### src/rtl/pipe_pkg.sv
// Shared definitions for the EX/MEM skid buffer: buffer state encoding,
// default control width and bit positions inside the control field.
// Optional feature macro used by pipe_skid_buffer: PIPE_BUF_FLUSH_EN.
package pipe_pkg;

    // Number of buffered entries held by the skid buffer
    typedef enum logic [1:0] {
        EMPTY = 2'd0,
        ONE   = 2'd1,
        FULL  = 2'd2
    } buf_state_t;

    // Default control-field width: reg write, mem-to-reg, mem write, mem read, branch
    localparam int CTRL_W_DEFAULT = 5;

    // Bit positions of the individual control flags
    localparam int CTRL_BRANCH  = 0;
    localparam int CTRL_MEM_RD  = 1;
    localparam int CTRL_MEM_WR  = 2;
    localparam int CTRL_MEM2REG = 3;
    localparam int CTRL_REG_WR  = 4;

    // Maps a buffer state onto the count of held entries
    function automatic logic [1:0] state_occupancy(input buf_state_t s);
        case (s)
            EMPTY:   state_occupancy = 2'd0;
            ONE:     state_occupancy = 2'd1;
            FULL:    state_occupancy = 2'd2;
            default: state_occupancy = 2'd0;
        endcase
    endfunction

endpackage

### src/rtl/pipe_stage_reg.sv
// One {valid, ctrl, data} pipeline register with asynchronous reset and a
// load enable. The skid buffer instances it twice (main and skid entry).
// Optional feature macro of the enclosing design: PIPE_BUF_FLUSH_EN (unused here).
module pipe_stage_reg #(
    parameter int                 DATA_W  = 69,
    parameter int                 CTRL_W  = 5,
    parameter logic [DATA_W-1:0]  RST_VAL = '0
) (
    input  logic              clk,
    input  logic              reset,
    input  logic              load,
    input  logic              next_valid,
    input  logic [CTRL_W-1:0] next_ctrl,
    input  logic [DATA_W-1:0] next_data,
    output logic              valid,
    output logic [CTRL_W-1:0] ctrl,
    output logic [DATA_W-1:0] data
);

    // Capture a new entry when loaded; reset returns the entry to a bubble
    always_ff @(posedge clk or posedge reset) begin
        if (reset) begin
            valid <= 1'b0;
            ctrl  <= '0;
            data  <= RST_VAL;
        end else if (load) begin
            valid <= next_valid;
            ctrl  <= next_ctrl;
            data  <= next_data;
        end
    end

endmodule

### src/rtl/pipe_skid_buffer.sv
// Two-entry skid buffer between EX and MEM. The main entry drives the
// outputs; the skid entry catches a beat accepted while MEM is stalled so
// that in_ready can be registered without losing data.
// Optional feature macro: PIPE_BUF_FLUSH_EN adds the flush (pipeline kill) port.
module pipe_skid_buffer
    import pipe_pkg::*;
#(
    parameter int                 DATA_W  = 69,
    parameter int                 CTRL_W  = CTRL_W_DEFAULT,
    parameter logic [DATA_W-1:0]  RST_VAL = '0
) (
    input  logic              clk,
    input  logic              reset,
    input  logic              in_valid,
    output logic              in_ready,
    input  logic [CTRL_W-1:0] in_ctrl,
    input  logic [DATA_W-1:0] in_data,
    output logic              out_valid,
    input  logic              out_ready,
    output logic [CTRL_W-1:0] out_ctrl,
    output logic [DATA_W-1:0] out_data,
`ifdef PIPE_BUF_FLUSH_EN
    input  logic              flush,
`endif
    output logic [1:0]        occupancy
);

    buf_state_t        state;
    buf_state_t        next_state;

    logic              in_accept;
    logic              out_accept;

    logic              main_load;
    logic              main_next_valid;
    logic [CTRL_W-1:0] main_next_ctrl;
    logic [DATA_W-1:0] main_next_data;
    logic              main_valid;
    logic [CTRL_W-1:0] main_ctrl;
    logic [DATA_W-1:0] main_data;

    logic              skid_load;
    logic              skid_next_valid;
    logic [CTRL_W-1:0] skid_next_ctrl;
    logic [DATA_W-1:0] skid_next_data;
    logic              skid_valid;
    logic [CTRL_W-1:0] skid_ctrl;
    logic [DATA_W-1:0] skid_data;

    assign in_accept  = in_valid & in_ready;
    assign out_accept = main_valid & out_ready;

    // Main entry: the beat currently presented to MEM
    pipe_stage_reg #(
        .DATA_W  (DATA_W),
        .CTRL_W  (CTRL_W),
        .RST_VAL (RST_VAL)
    ) u_main (
        .clk        (clk),
        .reset      (reset),
        .load       (main_load),
        .next_valid (main_next_valid),
        .next_ctrl  (main_next_ctrl),
        .next_data  (main_next_data),
        .valid      (main_valid),
        .ctrl       (main_ctrl),
        .data       (main_data)
    );

    // Skid entry: the second beat held while MEM stalls
    pipe_stage_reg #(
        .DATA_W  (DATA_W),
        .CTRL_W  (CTRL_W),
        .RST_VAL (RST_VAL)
    ) u_skid (
        .clk        (clk),
        .reset      (reset),
        .load       (skid_load),
        .next_valid (skid_next_valid),
        .next_ctrl  (skid_next_ctrl),
        .next_data  (skid_next_data),
        .valid      (skid_valid),
        .ctrl       (skid_ctrl),
        .data       (skid_data)
    );

    // Next state and entry steering; a load without a new beat writes a bubble
    always_comb begin
        next_state      = state;
        main_load       = 1'b0;
        main_next_valid = 1'b0;
        main_next_ctrl  = '0;
        main_next_data  = RST_VAL;
        skid_load       = 1'b0;
        skid_next_valid = 1'b0;
        skid_next_ctrl  = '0;
        skid_next_data  = RST_VAL;

        case (state)
            EMPTY: begin
                if (in_accept) begin
                    main_load       = 1'b1;
                    main_next_valid = 1'b1;
                    main_next_ctrl  = in_ctrl;
                    main_next_data  = in_data;
                    next_state      = ONE;
                end
            end
            ONE: begin
                if (in_accept && out_accept) begin
                    main_load       = 1'b1;
                    main_next_valid = 1'b1;
                    main_next_ctrl  = in_ctrl;
                    main_next_data  = in_data;
                end else if (in_accept) begin
                    skid_load       = 1'b1;
                    skid_next_valid = 1'b1;
                    skid_next_ctrl  = in_ctrl;
                    skid_next_data  = in_data;
                    next_state      = FULL;
                end else if (out_accept) begin
                    main_load  = 1'b1;
                    next_state = EMPTY;
                end
            end
            FULL: begin
                if (out_accept) begin
                    main_load       = 1'b1;
                    main_next_valid = skid_valid;
                    main_next_ctrl  = skid_ctrl;
                    main_next_data  = skid_data;
                    skid_load       = 1'b1;
                    next_state      = ONE;
                end
            end
            default: begin
                main_load  = 1'b1;
                skid_load  = 1'b1;
                next_state = EMPTY;
            end
        endcase

`ifdef PIPE_BUF_FLUSH_EN
        if (flush) begin
            main_load       = 1'b1;
            main_next_valid = 1'b0;
            main_next_ctrl  = '0;
            main_next_data  = RST_VAL;
            skid_load       = 1'b1;
            skid_next_valid = 1'b0;
            skid_next_ctrl  = '0;
            skid_next_data  = RST_VAL;
            next_state      = EMPTY;
        end
`endif
    end

    // State register; in_ready is registered from the next state so it stays low through reset
    always_ff @(posedge clk or posedge reset) begin
        if (reset) begin
            state    <= EMPTY;
            in_ready <= 1'b0;
        end else begin
            state    <= next_state;
            in_ready <= (next_state != FULL);
        end
    end

    assign out_valid = main_valid;
    assign out_ctrl  = main_valid ? main_ctrl : '0;
    assign out_data  = main_data;
    assign occupancy = state_occupancy(state);

endmodule
### config.mk
export PLATFORM = ihp-sg13g2
export DESIGN_NAME = pipe_skid_buffer
export DESIGN_NICKNAME = d
export VERILOG_FILES = /design/src/rtl/pipe_pkg.sv /design/src/rtl/pipe_stage_reg.sv /design/src/rtl/pipe_skid_buffer.sv
export SDC_FILE = /design/constraint.sdc
export NUM_CORES = 1
export LEC_CHECK = 0
export ABC_AREA = 1
export BUFFER_PORTS_ARGS = -buffer_cell sg13g2_buf_2
export CAP_MARGIN = 20
export CORE_MARGIN = 25
export CORE_UTILIZATION = 51
export CTS_CLUSTER_DIAMETER = 30
export DETAILED_ROUTE_END_ITERATION = 8
export PLACE_DENSITY = 0.76
export SYNTH_ARGS = -nofsm -noshare
export SYNTH_HDL_FRONTEND = slang
export SYNTH_SLANG_ARGS = --single-unit
export TNS_END_PERCENT = 10
### constraint.sdc
create_clock -name clk -period 3.37 [get_ports clk]
set_input_delay 0.337 -clock clk [delete_from_list [all_inputs] [get_ports clk]]
set_output_delay 0.337 -clock clk [all_outputs]
set_load 0.03 [all_outputs]
==> results of run 1 <==
final cells by class:
cell class | instances | area [um^2]
flip-flops and latches | 153 | 7500
fillers | 1401 | 9770
repair buffers | 260 | 2170
multi-input cells | 699 | 5640
clock buffers | 49 | 1500
inverters | 11 | 63.5
clock inverters | 7 | 38.1
cells in the mapped netlist:
| cell type | count |
|---|---|
| o21ai_1 | 1 |
| inv_1 | 9 |
| nand2_2 | 2 |
| and2_1 | 1 |
| buf_2 | 28 |
| a21oi_1 | 2 |
| dfrbpq_1 | 153 |
| nor2_1 | 1 |
| nand2_1 | 389 |
| nand3_1 | 77 |
| buf_1 | 12 |
| buf_4 | 15 |
| nor2_2 | 2 |
| inv_2 | 2 |
| nor2b_1 | 224 |
| buf_8 | 4 |
where the power goes:
group | total [mW] | switching [mW] | internal, mW
registers | 4.08 | 0.296 | 3.78
clock network | 2.02 | 0.611 | 1.41
logic | 2.34 | 1.52 | 0.815
cell families after synthesis:
kind of cell	synth area share
and+or+nand+nor	0.405
AOI/OAI and AO/OA	0.00196
buffers and inverters	0.0517
DFF	0.541
worst min-delay path: cells and delay by family:
kind          cells  cell delay (ps)
simple gates      2               80
buf+inv           1               60
routing by layer:
metal / routed length [um] / part of all wire / GRT usage / vias up
Metal5: 0 / 0 / 0 / -
Metal4: 367 / 0.013 / 0 / 0
Metal3: 12500 / 0.44 / 0.131 / 74
Metal2: 15600 / 0.55 / 0.207 / 2817
Metal1: - / - / - / 3476
flip-flops by register name (all words and copies together), names as in the netlist:
name	count
u_main.ctrl	5
u_main.valid	1
u_skid.ctrl	5
u_main.data	69
u_skid.valid	1
state	2
in_ready	1
u_skid.data	69
cell usage in the layout (no fill, tap or decap):
master	count
o21ai_1	1
nand3_1	77
a21oi_1	2
and2_1	1
inv_2	2
nand2_2	2
dfrbpq_1	153
inv_1	16
buf_2	156
nand2_1	389
nor2_2	2
nor2b_1	224
nor2_1	1
buf_8	33
buf_1	104
buf_16	16
worst paths after layout:
kind,from,endpoint,depth (start not counted)
worst max register to register,u_main.valid,u_skid.data[53],9
min in group asynchronous,reset,u_main.data[47],2
worst max-delay path,u_main.valid,u_skid.data[53],9
worst min-delay path,in_data[21],u_skid.data[21],3
worst min register to register,u_main.data[50],u_main.data[50],2
max in group asynchronous,reset,u_skid.data[49],6
through the flow:
stage	cells	hold slack (ps)	area, um^2	worst slack (ps)	total power, mW
3_5_place_dp	1123	278	15400	1580	6.45
4_1_cts	1179	119	16900	1660	8.49
2_1_floorplan	922	266	13900	219	5.70
3_3_place_gp	1123	275	15400	1690	6.38
6_report	1179	139	16900	1650	8.44
5_1_grt	1179	95.2	16900	1450	8.87
==> summary by stage, run 1 <==
Outcome
The run finished, with violations left. The final reports fail on fanout limit.

Clock tree
The clock transition at the registers of the reported paths is 30 ps. CTS saw 153 sinks. After clock tree synthesis, the flow added hold-fix buffers numbering 0. The TritonCTS clock tree is built.

The buffer cell driving the clock tree root is buf_8. The count of buffers added by post-CTS timing repair for setup is 0. The number of H-tree levels is 5.

The clock passes through at most 3 buffers. The number of instances resized during post-cts repair is 0. The clock reaches the later pin of the worst-skew pair after approximately 370 ps.

Counting the buffers created by CTS gives 49.

Critical path
In this run the register-to-register setup slack is ~1600 ps. The maximum fanout along the worst path is 8. Traced cell by cell, the critical path runs through buf_1, a21oi_1, nand2_2, buf_1, buf_1, buf_1, buf_1, nand3_1, nand2_1.

The largest stage delay on the critical path is 210 ps. The number of buffers and inverters on the critical path is 5. The signal arrival time at the worst endpoint is 1970 ps. The type of the setup path with the least slack is reg -> reg.

The most numerous cell on the critical path is buf_1. At the worst endpoint, the required time is 3620 ps. Broken down by cell family, the worst path's largest delay share belongs to buffers and inverters. The startpoint kind of the worst setup timing path is a register.

On the critical path, the stage with the largest delay is an instance of buf_1. STA classifies the critical path endpoint as a register.

Floorplan
The die area is 46100 um^2. The core outline area is about 27000 um^2. Row generation in the floorplan step produced between 40 and 50 rows.

Tap insertion was completed with 0 tapcells. Measured along the y axis, the die boundary spans 215 um. For this configuration, the core starts out at a cell density of 0.519. From left edge to right edge, the die measures 215 um. 156 I/O pins were placed.

Detailed routing
The count of antenna-violating nets left after detailed routing is 0. The routed wirelength normalized by instance count is 24.2 um. The number of DRC violations after detailed routing is 0.

After the first detailed-routing iteration, the DRC count stood at 275. The vias after detailed routing is 6367. The vias per cell is approximately 5.4. The total wirelength of the detailed-routed design is 28500 um. The number of iterations in the first detailed-routing pass is 4.

Power
The peak supply drop is 0.00798 V. The static leakage is 719 nW. The power density over cell area is between 400 and 500 nW/um^2.

STA
The max-fanout violation count is 1. The count of final max-slew check failures is 0. In the final timing run, aggregate negative setup slack is 0 ps.

The total count of hold-check failures in the final report is 0. The worst slew slack as a fraction of its limit is 0.864. Setup violations remaining at the end of the flow were counted as 0. For the pin with the worst max-slew slack, the measured transition is between 300 and 400 ps.

The peak clock frequency supported by timing is 581 MHz. The post-route clock period utilization is 0.510. Setup repair after global routing left no endpoint under its margin. The clock arrives with 12.9 ps of skew. The final period demand of the worst path is 1720 ps.

Placement
The HPWL after detailed placement is 22200 um. The final RePlAce weighted congestion is 0.549. The port buffer count is 155.

Logic synthesis
A synthesized cell averages 15.0 um^2. The sequential-to-total area share from yosys stat is 0.541. Synthesis produced a netlist with a net count of 1000. The synthesized design contains 153 register bits. The number of synthesis warnings is 1. By area the synthesized netlist is led by dfrbpq_1 (54%), nand2_1 (20%), nor2b_1 (15%). Synthesis handed over a netlist of between 900 and 1000 instances. The cell type with the largest total area after synthesis is dfrbpq_1. The netlist uses 16 different library cells. The share of the synthesized area in the top cell type is 0.541. The post-synth design cell area is 13900 um^2.

Finish
The count of inserted antenna diode cells is 0. Once layout is complete, the utilization of the core stands at 0.634. The net count of the finished layout is 1252. Of the cells placed in the final design, the portion with a size suffix greater than 1 is 0.179. Compared with the post-synthesis result, the final layout area differs by 22.1%.

GRT
Summed over all layers, the global routing overflow is 0. For this run, the total global-route usage over all layers was measured as 0.0824. The via count of the first global-routing pass is about 6700. The largest net degree at the start of global routing is 17.

The number of antenna violations at the first check in global routing is 0. The wire length of the first global-routing pass is about 44000 um.

Job
The max-cap violation count is 0.

Worst hold path
The min-delay analysis places its worst path in the category in -> reg.
Power figures use the tool's default switching activity.
==> run 2, diff against run 1 <==
ABC_AREA = 0   (was 1)
CORE_UTILIZATION = 49   (was 51)
PLACE_DENSITY = 0.75   (was 0.76)
clock period = 1.55 ns   (was 3.37 ns; I/O delays follow)
==> summary by stage, run 2 <==
Outcome
The run finished, with violations left. The checks that failed: fanout limit.

GRT
In the global route stage, overall resource usage came out at 0.0857. The number of antenna violations at the first check in global routing is 0. The largest net degree at the start of global routing is 17. The first global-routing pass estimated 41900 um of wire. The via count of the first global-routing pass is about 6000.

The total overflow left after global routing is 0.

Clock tree
The TritonCTS clock tree is built. At the later pin of the worst-skew pair, clock insertion delay measures 370 ps. The count of buffers added by post-CTS timing repair for setup is 0. The number of H-tree levels is 5. Clock-pin slew was measured on the worst setup and hold paths at roughly 30 ps.

CTS placed an instance of buf_8 at the clock tree root. The clock buffer count from CTS is slightly below 50. The clock sink count is 153. The longest clock path from root to sink contains 3 buffers.

STA
The smallest clock period supported by the final layout is computed as between 1000 and 1500 ps. Setup repair after global routing left no endpoint under its margin. Across the routed clock network, the largest skew measured is 3.88 ps. Setup total negative slack on the finished layout was measured at 0 ps. Setup violations remaining at the end of the flow were counted as 0. The max-fanout violation count is 1.

The total count of hold-check failures in the final report is 0. Headroom to the max-slew limit came out at 0.901. The count of final max-slew check failures was 0. For the pin with the worst max-slew slack, the measured transition is 248 ps. The peak clock frequency supported by timing is between 700 and 800 MHz. The post-route clock period utilization is 0.882.

Power
The design draws 17.3 mW. The peak supply drop is 0.0148 V. The power density over cell area is 1090 nW/um^2. The analysis attributes to cell leakage a power of 657 nW.

Critical path
Data on the critical path is required at its endpoint by 1780 ps. In this design, the stage delay of the slowest critical-path cell is 250 ps. The start of the worst register-to-register path is state[1]. Walking the worst path, the cells encountered are nand3b_1, a21oi_1, buf_1, buf_1, a22oi_1, o21ai_1. The type of the setup path with the least slack is reg -> reg.

The worst register-to-register path ends at u_main.data[42]. The number of buffers and inverters on the critical path is 2. The maximum fanout along the worst path is 8. The startpoint kind of the worst setup timing path is a register. The worst setup slack for register-to-register paths is 180 ps. In this design, the critical path's most frequently occurring cell is buf_1.

STA classifies the critical path endpoint as a register. The cell with the largest stage delay on the worst path is buf_1. The signal arrival time at the worst endpoint is 1600 ps.

The worst reg-to-reg path cell count is 6. Grouping stages by cell kind, the critical path spends the most delay in buffers and inverters.

Logic synthesis
The post-synthesis average cell area is about 20 um^2. Sorting the synthesized cells by area gives the leading types as dfrbpq_1 (62%), a21o_1 (8.0%), a22oi_1 (6.9%). For this run, the number of Yosys warnings is 1. In the synthesized netlist, the cells that appear most often are dfrbpq_1 (153), and2_1 (84), inv_1 (77). The count of different cell masters after synthesis is 24. The share of synthesized area in the top cell type comes to 0.624. The net count of the mapped netlist is 686.

The synthesized flop and latch total is around 150. The sequential-to-total area share from yosys stat is 0.624. The cell type with the largest total area after synthesis is dfrbpq_1. The most instantiated library cell after synthesis is dfrbpq_1. The post-synth design cell area is 12000 um^2.

Synthesis produced 608 cells. The most instantiated flip-flop cell in the synthesis netlist is dfrbpq_1.

Placement
Input and output buffers added on the ports amount to around 160. The final RePlAce weighted congestion is 0.561. The final HPWL from detailed placement is 20300 um.

Finish
Of the cells placed in the final design, the portion with a size suffix greater than 1 is 0.238. The library cells used most frequently in the layout, excluding fill and tap cells, are buf_2 (165), dfrbpq_1 (153), buf_1 (91). For this run, the post-layout net count is 993. The number of antenna diodes in the final layout is 0. From synthesis to final layout, the design area changed by 31.6%.

The largest registers in the layout are u_main.data x69, u_skid.data x69. The most common library cell in the layout ignoring fill and taps is buf_2.

Detailed routing
The final layout contains routed wiring with a total length of 27300 um. For this run, design rule violations remaining after detail routing come to 0. The pre-antenna-repair detailed-routing pass consisted of 5 iterations.

For this block, the initial DRC count from the detailed router was between 200 and 250. Dividing the detail-routed wire length by the instance count gives 29.7 um. The vias after detailed routing is 5543. The count of antenna-violating nets left after detailed routing is 0. Dividing the detail-routed via count by the number of cells gives 6.03.

Floorplan
The floorplan step defined a die boundary enclosing ~43000 um^2. For this configuration, the core starts out at a cell density of 0.497. The core outline area is 24200 um^2. The vertical die dimension is ~210 um. Pin placement for this block handled roughly 160 I/O pins. The tap cell instance count is 0. The floorplan has slightly above 40 rows. The horizontal extent of the die is 207 um.

Worst hold path
The critical hold path startpoint is in_data[21]. The worst hold path terminates at u_main.data[21]. The classification of the worst-slack hold path is in -> reg. Counting instances, the worst hold path has a depth of 3.

Job
The max-cap violation count is 0.
run 2: changes by cell type after synthesis, sizes merged, moves of 13 or more:
| cell | previous run | this run |
|---|---|---|
| a22oi | 0 | 76 |
| and2 | 1 | 84 |
| nand2 | 391 | 4 |
| nor2b | 224 | 1 |
| a21o | 0 | 76 |
| o21ai | 1 | 74 |
| inv | 11 | 78 |
| buf | 59 | 46 |
| nand3 | 77 | 1 |
run 2: cells by family (layout without fill, tap and decap cells):
kind of cell / after synthesis / after routing / synth area share
AOI/OAI and AO/OA: 229 / 229 / 0.207
and+or+nand+nor: 102 / 102 / 0.0777
DFF: 153 / 153 / 0.624
buffers and inverters: 124 / 436 / 0.0912
run 2: power breakdown:
group / internal, mW / switching (mW)
clock network: 3.07 / 1.35
logic: 1.76 / 2.83
registers: 7.72 / 0.580
run 2: area by class of cell:
class / instances / area, um^2
fillers: 1120 / 8360
clock buffers: 49 / 1500
inverters: 78 / 432
multi-input cells: 331 / 3430
repair buffers: 302 / 2920
clock inverters: 7 / 38.1
flip-flops and latches: 153 / 7500
run 2: worst reg2reg max path, stage delays in order, from the launching register on:
cell and delay [ps]:
dfrbpq_1 210, nand3b_1 210, a21oi_1 160, buf_1 250, buf_1 230, a22oi_1 120
o21ai_1 50
run 2: how the worst max path moves through the flow:
stage / depth (start not counted) / to / start / slack (ps)
finish: 6 / u_main.data[42] / state[1] / 180
global route: 6 / u_main.data[41] / state[1] / 80
CTS: 6 / u_main.data[27] / state[1] / 230
detailed placement: 6 / u_main.data[27] / state[1] / 240
global placement: 6 / u_main.data[43] / state[1] / 310
floorplan: 8 / u_main.data[0] / state[1] / 390
run 2: metal layers:
metal | GRT usage | share of wire | vias up | wire [um]
Metal2 | 0.230 | 0.56 | 2580 | 15300
Metal5 | 0 | 0 | - | 0
Metal4 | 0.000728 | 0.027 | 0 | 732
Metal3 | 0.124 | 0.41 | 141 | 11200
Metal1 | - | - | 2822 | -
run 2: through the flow:
step | worst slack (ps) | hold slack, ps | cells | util | instance area, um^2
floorplan | 391 | 236 | 608 | - | 12000
global placement | 310 | 287 | 819 | 0.560 | 13500
detailed placement | 237 | 289 | 819 | 0.560 | 13500
CTS | 227 | 0.525 | 916 | 0.651 | 15800
global route | 81.4 | 0.167 | 920 | 0.654 | 15800
finish | 182 | 12.4 | 920 | 0.654 | 15800
run 2: timing repair:
item	4_1_cts	5_1_grt
endpoints found under the hold margin	48	5
hold buffers	41	4
gates resized for setup	0	0
==> run 3, diff against run 2 <==
CORE_MARGIN = not set   (was 25)
CTS_CLUSTER_DIAMETER = not set   (was 30)
GPL_TIMING_DRIVEN = 0   (was not set)
==> summary by stage, run 3 (same netlist as run 2, synthesis figures left out) <==
Clock tree
CTS saw 153 sinks. The number of H-tree levels is 5. After clock tree synthesis, the clock-pin slew on the worst setup and hold paths is ~20 ps. Counting along the longest clock path gives a buffer depth of 3. The source-to-sink clock delay at the later pin of the worst-skew pair is ~380 ps. The clock buffer count from CTS is 49. The cell sitting at the root of the clock tree is a buf_8. TritonCTS built the clock tree.

Critical path
Measured in cells, the most critical reg-to-reg path has a length of 11. The largest individual stage delay along the critical path comes from the cell dfrbpq_1. The largest stage delay on the critical path is ~190 ps. The type of the setup path with the least slack is reg -> reg.

The element type at the critical path end is a register. STA puts the critical path data required time at around 1800 ps. The cell that appears most often on the critical path is buf_8. Traced cell by cell, the critical path runs through buf_8, buf_1, nor2b_2, and2_1, buf_2, buf_8, buf_8, buf_8, buf_1, a22oi_1, o21ai_1. Of all nets on the critical path, the largest fanout is 8. Data on the critical path arrives at its endpoint at around 1700 ps. The startpoint kind of the worst setup timing path is a register.

Detailed routing
The number of iterations in the first detailed-routing pass is 4. Wire segments on Metal4 add up to 718 um in the final route. The routed design uses ~11000 um of Metal3 wire. Dividing the detail-routed wire length by the instance count gives 29.0 um. After detailed routing, the number of remaining DRC violations is 0. The DRC violation total after the first TritonRoute iteration is approximately 360. The detailed router put a total of about 16000 um of wire on Metal2.

The count of nets left with antenna violations once routing finished came out at 0. The routed layout has ~6000 vias. After detailed routing, the number of vias per cell comes to 6.12. For this block, the routed nets add up to 27700 um of wire.

STA
The final worst setup slack is just under 70 ps. The worst setup skew after layout is 21.2 ps. The final-report setup violation count is 0.

The max-fanout violation count is 1. The count of final max-slew check failures is 0. The post-route clock period utilization is 0.956.

The total count of hold-check failures in the final report came to 0. For the pin with the worst max-slew slack, the measured transition is 245 ps. The final total negative setup slack is 0 ps. The peak clock frequency supported by timing is roughly 680 MHz.

Measured against its own limit, the worst slew margin works out to 0.902. The clock period could shrink to 1480 ps.

GRT
The first global-routing pass estimated 42500 um of wire. The layer flagged by global routing as most heavily used is Metal2. For this run the aggregate overflow at the end of global routing stands at 0. The global routing Metal4 resource utilization is 0.00231. Across every metal layer, demand over resource in global routing totals 0.101. The global routing usage on Metal2 is 0.264. The global-route track usage on Metal3 is 0.149. The number of antenna violations at the first check in global routing is 0. The via count of the first global-routing pass is ~6200.

The largest net degree at the start of global routing is 17.

Placement
The minimum setup slack after placement is -383 ps. The final HPWL from detailed placement is 19900 um. The cell area after placement is around 14000 um^2. The congestion estimate from routability-driven global placement came to roughly 0.55.

Port buffering added 155 buffers.

Floorplan
The die area is 36700 um^2. The core region is 24200 um^2. The total number of placement rows is 41. In this run the horizontal extent of the chip is 192 um.

During tapcell insertion the tool placed 0 well taps. Pin placement for this block handled 156 I/O pins. The starting density of the core is 0.497. The vertical die dimension is around 190 um.

Finish
The area of all placed cells without fillers is 16700 um^2. 0 antenna diodes ended up in the layout. In the final layout, the registers with the most flip-flops are u_main.data x69, u_skid.data x69. The net count of the finished layout is 1028. In the layout the commonest cells are buf_2 (197), dfrbpq_1 (152), inv_1 (83), and2_1 (83). The final design utilization is 0.689. Compared with the post-synthesis result, the final layout area differs by 38.6%. The library cell used most frequently in the layout, excluding fill and tap cells, is buf_2.

The fraction of layout cells with a size suffix above 1 is 0.297.

Power
In this run the power spent charging and discharging nets is 4.92 mW. The share of total power dissipated in sequential elements is 0.458. The relative contribution of the clock network to total power is 0.246.

The internal power of the cells is 13.1 mW. Summing internal, switching and leakage power gives 18.0 mW. Of the total power, the share spent switching nets is 0.273.

For this design the ratio of total power to cell area is 1080 nW/um^2. The peak supply drop is between 0.009 and 0.01 V. For this design the static power due to leakage is 632 nW. Of the total power, combinational logic draws 0.296.

Worst hold path
The classification of the worst-slack hold path is in -> reg. The cell count of the worst hold path is 3.

Outcome
The run finished, with violations left. The final reports fail on fanout limit.

Job
Max-cap violations in this run came to 0.
## run 3: cell types whose count changed in the layout (fill, tap and decap cells not counted), sizes merged
cell / change
buf: +19
dlygate4sd3: +16
## run 3: cell type report
type | count | area (um^2)
inverter | 78 | 432
buffer | 46 | 671
sequential | 153 | 7500
timing repair buffer | 291 | 3080
multi-input combinational | 331 | 3440
clock buffer | 49 | 1500
fill | 1042 | 7520
clock inverter | 7 | 38.1
## run 3: per-layer routing
| metal | share of wire | vias to the layer above |
|---|---|---|
| Metal5 | 0 | - |
| Metal4 | 0.026 | 0 |
| Metal3 | 0.41 | 141 |
| Metal2 | 0.57 | 2804 |
| Metal1 | - | 2898 |
## run 3: worst paths after layout
path	end	slack (ps)	from
setup / recovery	u_main.data[52]	70	state[1]
hold / removal	u_main.data[28]	20	in_data[28]
setup reg to reg	u_main.data[52]	70	state[1]
hold reg to reg	u_main.data[40]	300	u_main.data[40]
max in group asynchronous	u_skid.data[4]	860	reset
min in group asynchronous	u_skid.ctrl[3]	120	reset
## run 3: per-stage QoR
stage	hold slack [ps]	std cells
6_report	16.0	955
2_1_floorplan	236	608
4_1_cts	0.0268	949
3_5_place_dp	290	834
5_1_grt	3.26	955
3_3_place_gp	286	763
## run 3: worst max-delay path: cells and delay by family, from the launching register on
kind,cells,cell delay [ps]
buffers and inverters,7,730
DFF,1,190
and+or+nand+nor,2,270
AOI/OAI and AO/OA,2,170
## run 3: power by group through the flow
stage / Combinational (mW) / Clock (mW) / Sequential, mW
floorplan: 2.42 / 0 / 9.00
global placement: 4.65 / 0 / 8.22
detailed placement: 5.02 / 0 / 8.28
CTS: 5.26 / 4.45 / 8.25
global route: 5.76 / 4.63 / 8.37
finish: 5.34 / 4.43 / 8.26
## run 3: repair_timing
action                                 4_1_cts  5_1_grt
hold buffers                                57        4
resized for setup                           33       13
endpoints found under the hold margin       79        7
pin swaps                                    1        2
setup buffers                                2        2
setup endpoints to repair                  103       94
